==> config.mk <==
export PLATFORM = asap7
export DESIGN_NAME = seg7_bcd_reader
export DESIGN_NICKNAME = d
export VERILOG_FILES = /design/src/rtl/seg7_bcd_reader.sv
export SDC_FILE = /design/constraint.sdc
export NUM_CORES = 1
export LEC_CHECK = 0
export BUFFER_PORTS_ARGS = -buffer_cell BUFx2_ASAP7_75t_R
export CORE_ASPECT_RATIO = 1.75
export CORE_MARGIN = 0.5
export CORE_UTILIZATION = 46
export CORNER = TC
export DETAILED_ROUTE_END_ITERATION = 7
export GPL_TIMING_DRIVEN = 0
export PLACE_DENSITY = 0.75
export SYNTH_ARGS = -nofsm -noshare
export SYNTH_HDL_FRONTEND = slang
export SYNTH_SLANG_ARGS = --single-unit
==> constraint.sdc <==
# times in ps, capacitances in fF
create_clock -name Clk -period 360 [get_ports Clk]
set_input_delay 18 -clock Clk [delete_from_list [all_inputs] [get_ports Clk]]
set_output_delay 18 -clock Clk [all_outputs]
set_load 5 [all_outputs]
==> src/rtl/seg7_bcd_reader.sv <==
// seg7_bcd_reader: watches a multiplexed 7-segment bus (segment + digit-select
// lines) and rebuilds one coherent BCD frame per complete display scan.
module seg7_bcd_reader #(
    parameter int NB_DIGITS     = 4,
    parameter bit SEG_POLARITY  = 1'b0,
    parameter bit SEL_POLARITY  = 1'b0,
    parameter int STABLE_CYCLES = 4
) (
    input  logic                   Clk,
    input  logic                   Rst,
    input  logic [6:0]             Seg,
    input  logic [NB_DIGITS-1:0]   Sel,
    output logic [4*NB_DIGITS-1:0] Digits,
    output logic                   Valid,
    output logic                   SegErr,
    output logic                   FrameStrobe
);

    localparam int SW = 7 + NB_DIGITS;
    localparam logic [7:0] STABLE = 8'(STABLE_CYCLES);

    typedef enum logic [1:0] {WAIT_STABLE, CAPTURE, HOLD} state_t;

    logic [6:0]             seg_s1_q, seg_s2_q;
    logic [NB_DIGITS-1:0]   sel_s1_q, sel_s2_q;
    logic [SW-1:0]          cur_smp;
    logic [SW-1:0]          smp_q;
    logic [7:0]             cnt_q, cnt_d;
    logic                   changed, cur_onehot;
    state_t                 state_q, state_d;
    logic                   capture_en;
    logic [NB_DIGITS-1:0]   cap_sel;
    logic [6:0]             cap_seg;
    logic [3:0]             nibble;
    logic                   bad_pat;
    logic                   frame_done;
    logic [NB_DIGITS-1:0]   mask_q, mask_d;
    logic                   segerr_q, segerr_d;
    logic [4*NB_DIGITS-1:0] shadow_q, shadow_d;
    logic [4*NB_DIGITS-1:0] digits_q;
    logic                   valid_q, strobe_q;

    // Two-flop synchronizers for the asynchronous display bus
    always_ff @(posedge Clk) begin
        if (Rst) begin
            seg_s1_q <= '0;
            seg_s2_q <= '0;
            sel_s1_q <= '0;
            sel_s2_q <= '0;
        end else begin
            seg_s1_q <= Seg;
            seg_s2_q <= seg_s1_q;
            sel_s1_q <= Sel;
            sel_s2_q <= sel_s1_q;
        end
    end

    // Normalize to active-high and compare against the previous sample
    always_comb begin
        cur_smp[SW-1:NB_DIGITS] = SEG_POLARITY ? seg_s2_q : ~seg_s2_q;
        cur_smp[NB_DIGITS-1:0]  = SEL_POLARITY ? sel_s2_q : ~sel_s2_q;
        changed    = (cur_smp != smp_q);
        cur_onehot = (cur_smp[NB_DIGITS-1:0] != '0) &&
                     ((cur_smp[NB_DIGITS-1:0] & (cur_smp[NB_DIGITS-1:0] - 1'b1)) == '0);
        if (changed)
            cnt_d = 8'd1;
        else if (cnt_q < STABLE)
            cnt_d = cnt_q + 8'd1;
        else
            cnt_d = cnt_q;
    end

    // Previous-sample register and saturating stability counter
    always_ff @(posedge Clk) begin
        if (Rst) begin
            smp_q <= '0;
            cnt_q <= '0;
        end else begin
            smp_q <= cur_smp;
            cnt_q <= cnt_d;
        end
    end

    // FSM state register
    always_ff @(posedge Clk) begin
        if (Rst) state_q <= WAIT_STABLE;
        else     state_q <= state_d;
    end

    // FSM next state: enter CAPTURE on the cycle the count reaches its target
    always_comb begin
        state_d = state_q;
        unique case (state_q)
            WAIT_STABLE: if (cnt_d == STABLE && cur_onehot) state_d = CAPTURE;
            CAPTURE:     state_d = changed ? WAIT_STABLE : HOLD;
            HOLD:        if (changed) state_d = WAIT_STABLE;
            default:     state_d = WAIT_STABLE;
        endcase
    end

    // FSM outputs: decode the stable sample held in smp_q while capturing
    always_comb begin
        capture_en = (state_q == CAPTURE);
        cap_sel    = smp_q[NB_DIGITS-1:0];
        cap_seg    = smp_q[SW-1:NB_DIGITS];
        bad_pat    = 1'b0;
        case (cap_seg)
            7'b1111110: nibble = 4'd0;
            7'b0110000: nibble = 4'd1;
            7'b1101101: nibble = 4'd2;
            7'b1111001: nibble = 4'd3;
            7'b0110011: nibble = 4'd4;
            7'b1011011: nibble = 4'd5;
            7'b1011111: nibble = 4'd6;
            7'b1110000: nibble = 4'd7;
            7'b1111111: nibble = 4'd8;
            7'b1111011: nibble = 4'd9;
            default: begin
                nibble  = 4'hF;
                bad_pat = 1'b1;
            end
        endcase
    end

    // Frame assembly: completion clears mask/error; a capture in the same
    // cycle still lands, so no digit is ever lost across the boundary
    always_comb begin
        frame_done = &mask_q;
        mask_d     = (frame_done ? '0 : mask_q) | (capture_en ? cap_sel : '0);
        segerr_d   = (frame_done ? 1'b0 : segerr_q) | (capture_en & bad_pat);
        shadow_d   = shadow_q;
        for (int unsigned i = 0; i < NB_DIGITS; i++) begin
            if (capture_en && cap_sel[i])
                shadow_d[i*4 +: 4] = nibble;
        end
    end

    // Shadow/mask/error registers and published frame
    always_ff @(posedge Clk) begin
        if (Rst) begin
            mask_q   <= '0;
            segerr_q <= 1'b0;
            shadow_q <= '0;
            digits_q <= '0;
            valid_q  <= 1'b0;
            strobe_q <= 1'b0;
        end else begin
            mask_q   <= mask_d;
            segerr_q <= segerr_d;
            shadow_q <= shadow_d;
            strobe_q <= frame_done;
            if (frame_done) begin
                digits_q <= shadow_q;
                valid_q  <= ~segerr_q;
            end
        end
    end

    assign Digits      = digits_q;
    assign Valid       = valid_q;
    assign SegErr      = segerr_q;
    assign FrameStrobe = strobe_q;

endmodule

==> impl_results.md, run 1 <==
- Post_cts resized: 0
- Worst path slowest cell: DFFHQNx1
- Setup tns final: 0 ps
- Core area: 104 um2
- Root Driver: BUFx4
- Share of the synthesized area in the top cell type: about half
- Post-route ant nets: 0
- F_max: 3430 MHz
- Port Buffers: 30
- Hold WS: 4.56 ps
- Crit Path Max Fanout: 9
- First-pass DRT Iterations: 4
- WP depth: 6
- Worst slew pin tran: 63.8 ps
- Mapped Area: 48.3 um2
- Synthesized flop and latch total: between 80 and 90
- CP required: ~400 ps
- Cell Count, Final, Fillers Out: 515
- Final worst setup slack: 68.4 ps
- TritonCTS clock tree: built
- Clock Latency Late Sink: 63 ps
- Num ports: 32
- Bufs on Longest Clock Path: 2
- Hold_buf cts: 24
- Grt M3 use: 17.6%
- Core Rows: 50
- Dpl cells: roughly 470
- M2 GRT Util: between 10% and 20%
- Top cells by area, synth: DFFHQNx1 (49%), OA211x2 (8.2%), NAND2x1 (6.7%)
- Overall routing resource usage: between 7 and 8%
- CP Buf/Inv Count: 1
- Via Count: 2904
- CP max stage delay: 71 ps
- Pleak: 52.7 nW
- Gate Count Post-Synth: 338
- CTS sink cnt: 82
- Final nets: approximately 420
- Placed Area: 53.4 um2
- Final Power: 0.501 mW
- Synth cell types: 30
- Worst hold path type: primary input to flip-flop
- Min Tclk post-route: 292 ps
- Routed Wire Length: ~710 um
- Sequential-to-total area share from yosys stat: about half
- Area Overhead vs Synth: 19.4%
- Slew HR: 80.1%
- HPWL Detailed: approximately 510 um
- Final hold violations: 0
- Routability-driven placement congestion ratio: 0.551
- Die width: 8.75 um
- Number of global-route vias before repair: 2827
- Fill cell count: 511
- H-tree levels: 3
- Drt wl/cell: around 1.4 um
- Max-Cap Viols: 0
- Remaining global-route overflow: 0
- Arrival time worst endpoint: ~340 ps
- Most used routing layer: M3
- Cells along the critical path: XNOR2x2 > OR4x1 > OR5x1 > OR2x2 > BUFx12f > AOI21x1
- R2R depth: 6
- Mean post-synth cell area: 0.143 um2
- Pwr/cell area: 8680 nW/um2
- Vias per cell: between 5 and 6
- Clock skew: 4.14 ps
- Critical Path End Type: flip-flop
- Starting DRT DRC Count: 86
- Outcome: completed
- Core Util, Final: 55.7%
- Tcrit/Tclk final: 81.0%
- TritonCTS Buffers: 9
- Crit path max-delay family: simple AND/OR/NAND/NOR gates
- RSZ-0062 raised after global routing: no
- Die footprint: 127 um2
- Die H: 14.6 um
- Synth Net Count: roughly 350
- Post CTS Setup Buffer Count: 0
- Area leader, netlist: DFFHQNx1
- Clk slew on worst S/H paths: 26 ps
- VDD IR max: 2.76 mV
- Startpoint Class: flip-flop
- Drc violations: 0
- Post-Place Setup Slack: 66.8 ps
- Largest net degree at the start of global routing: 15
- M4 usage: 2.24%
- Max Transition Viols Final: 0
- First-pass GRT wire length: between 1 and 1.5 mm
- Ant. Diodes: 0
- Fraction of layout cells with a size suffix above 1: between 40% and 50%
- Final Cell Area: around 58 um2
- Initial Util: about 47%
- Critical path type: flip-flop to flip-flop
- Number of synthesis warnings: 1
- Endpoints failing setup: 0
- Hold path cells: 4
==> synthesized netlist by cell type (all sizes together) <==
master / n
AND2: 26
BUF: 23
OR4: 6
OA211: 34
DFFHQN: 82
OA21: 7
XNOR2: 13
AND5: 4
NAND2: 37
AND4: 3
NOR2: 28
XOR2: 1
OR5: 4
AO21: 2
NOR3: 2
OR3: 17
AO31: 2
AND3: 6
INV: 35
AOI21: 2
OR2: 4
==> power by group <==
group | switching [mW] | leakage, nW | internal, mW
clock network | 0.0956 | 2.60 | 0.0929
registers | 0.00396 | 18.2 | 0.271
logic | 0.0162 | 31.9 | 0.0207
==> layout by cell type (no fill, tap or decap), drive strengths merged <==
master,n
AND2,26
OR4,6
NOR2,28
OR2,4
AND5,4
AND4,3
AND3,6
AO21,2
OA21,7
AO31,2
XOR2,1
NOR3,2
NAND2,37
DFFHQN,82
BUF,96
INV,39
XNOR2,13
AOI21,2
OR3,17
OR5,4
OA211,34
==> cells by family (layout without fill, tap and decap cells) <==
group	count (synthesis)	in the layout	synth area share, %
simple gates	137	137	26.8
flops	82	82	49.5
buf+inv	58	135	7.45
compound gates	47	47	11.5
xor+xnor	14	14	4.77
==> worst paths after layout <==
path,from,to,slack (ps)
max,sel_s2_q[1],cnt_q[2],68
min,Sel[3],sel_s1_q[3],5
max reg2reg,sel_s2_q[1],cnt_q[2],68
min reg2reg,seg_s1_q[4],seg_s2_q[4],47
==> worst register-to-register path, stage by stage (launching register included) <==
cell      delay [ps]
DFFHQNx1          71
XNOR2x2           43
OR4x1             38
OR5x1             54
OR2x2             32
BUFx12f           23
AOI21x1           18
==> area by class of cell <==
class	count	area [um2]	share of cell area, %
multi-input cells	198	20.8	36.1
clock inverters	4	0.365	0.632
well taps	100	2.92	5.06
clock buffers	12	1.63	2.83
repair buffers	61	4.45	7.71
inverters	35	1.53	2.65
plain buffers	23	2.07	3.59
flip-flops and latches	82	23.9	41.5
==> registers in the layout, indices dropped and copies added, names as in the netlist, 4 cells and up <==
signal    count
Digits       16
shadow_q     16
smp_q        11
cnt_q         8
seg_s1_q      7
seg_s2_q      7
mask_q        4
sel_s1_q      4
sel_s2_q      4
==> metal layers <==
metal / routed length (um) / part of all wire, %
M7: 0 / 0
M6: 0 / 0
M5: 20 / 2.8
M4: 32 / 4.5
M3: 419 / 59
M2: 233 / 33
(Power assumes the default switching activity.)
==> run 2, diff against run 1 <==
==> constraint.sdc (replaced) <==
# times in ps, capacitances in fF
create_clock -name Clk -period 295 [get_ports Clk]
set_input_delay 14.75 -clock Clk [delete_from_list [all_inputs] [get_ports Clk]]
set_output_delay 14.75 -clock Clk [all_outputs]
set_load 5 [all_outputs]
==> run 2 against run 1 <==
Against the previous run: die area stayed put; non-clock buffer count grew 7; sequential power is 22% higher; power up 22%; cell count rose by 1.4%; global-route usage is 0.12 points higher; critical path type unchanged; critical endpoint unchanged; largest cell class unchanged.
==> impl_results.md, run 2 (synthesis results as in run 1) <==
- TritonCTS Buffers: 9
- Bufs on Longest Clock Path: 2
- Crit Path Max Fanout: 9
- Ant. Diodes: 0
- Arrival time worst endpoint: between 300 and 400 ps
- Final Cell Area: 58.2 um2
- Net Switching: 0.141 mW
- Critical path type: flip-flop to flip-flop
- CTS sink cnt: 82
- Drt wl/cell: approximately 1.4 um
- Largest net degree at the start of global routing: 15
- Max-Cap Viols: 0
- Pint: 0.471 mW
- Vias per cell: 5.60
- Clk pwr share: 37.5%
- Final nets: 430
- Core Rows: 50
- First-pass GRT wire length: 1.19 mm
- Worst slew pin tran: 63.6 ps
- Clock Latency Late Sink: approximately 63 ps
- Slew HR: 80.1%
- Pleak: between 50 and 60 nW
- Num ports: 32
- Routed Wire Length: ~710 um
- Seq pwr share: 54.9%
- Most frequent cells in the layout: DFFHQNx1 (82), BUFx2 (82), NAND2x1 (37), INVx1 (35), OA211x2 (34)
- Number of global-route vias before repair: ~2900
- Cell Count, Final, Fillers Out: 522
- Die width: approximately 8.7 um
- TritonCTS clock tree: built
- Post_cts resized: 0
- Outcome: completed
- Core area: 104 um2
- Remaining global-route overflow: 0
- Clock skew: 4.02 ps
- Critical Path End Type: flip-flop
- Core Util, Final: 56.3%
- HPWL Detailed: 512 um
- CP required: 345 ps
- Drc violations: 0
- Endpoints failing setup: 0
- VDD IR max: between 3 and 4 mV
- Setup tns final: 0 ps
- F_max: 3490 MHz
- Worst hold path type: primary input to flip-flop
- Dpl cells: about 470
- RSZ-0062 raised after global routing: no
- Via Count: 2925
- Startpoint Class: flip-flop
- Die footprint: 127 um2
- Min Tclk post-route: 287 ps
- Overall routing resource usage: under 10%
- Port Buffers: 30
- Die H: 14.6 um
- Max Transition Viols Final: 0
- Fraction of layout cells with a size suffix above 1: 47.4%
- Clk slew on worst S/H paths: between 20 and 25 ps
- Pwr/cell area: ~11000 nW/um2
- Area Overhead vs Synth: 20.5%
- Tcrit/Tclk final: between 90% and 100%
- Root Driver: BUFx4
- Final hold violations: 0
- Sw frac: 23.0%
- Combinational Power Share: 7.6%
- Post-route ant nets: 0
- Final Power: 0.612 mW
- Initial Util: 46.7%
- Starting DRT DRC Count: 74
- First-pass DRT Iterations: 3
- Placed Area: 53.4 um2
- Routability-driven placement congestion ratio: 0.551
- H-tree levels: 3
run 2: cell count changes in the layout (fill, tap and decap cells not counted):
cell and delta:
BUFx3 +3, BUFx2 +4
run 2: metal layers:
metal	up-vias	wire (um)	GRT usage [%]
M3	87	419	17.9
M4	24	30	2.24
M6	0	0	0
M5	0	21	3.31
M7	-	0	0
M2	1551	238	12.4
M1	1263	-	-
run 2: timing repair:
item,4_1_cts,5_1_grt
hold buffers,35,0
endpoints found under the setup margin,0,7
setup buffers,0,3
hold endpoints to repair,16,0
run 2: stage by stage:
step,setup slack (ps),hold WS (ps)
floorplan,23.1,20.8
global placement,6.13,37.2
detailed placement,1.77,37.4
CTS,2.44,4.93
global route,0.268,4.73
finish,8.07,6.13
run 2: cell type report:
class,count,area (um2)
Clock inverter,4,0.365
Sequential cell,82,23.9
Fill cell,518,45.3
Clock buffer,12,1.63
Buffer,23,2.07
Timing Repair Buffer,68,5.00
Inverter,35,1.53
Multi-Input combinational cell,198,20.8
Tap cell,100,2.92
run 2: critical path, cell delays in order, from the launching register on:
cell and delay (ps):
DFFHQNx1 67, XNOR2x2 40, OR4x1 39, OR5x1 55, OR2x2 32, BUFx12f 23
AOI21x1 15
run 2: path summary, 6_finish.rpt:
check	from	to	slack, ps	depth (start not counted)
worst max-delay path	sel_s2_q[0]	cnt_q[2]	8	6
worst min-delay path	Rst	sel_s2_q[3]	6	4
worst max register to register	sel_s2_q[0]	cnt_q[2]	8	6
worst min register to register	sel_s1_q[0]	sel_s2_q[0]	47	1
run 2: power groups by stage:
stage	clock (mW)	combinational, mW	sequential (mW)
after floorplan	0	0.0320	0.349
after global placement	0	0.0372	0.350
final	0.229	0.0468	0.336
after detailed placement	0	0.0379	0.350
after CTS	0.233	0.0456	0.336
after global routing	0.242	0.0489	0.336
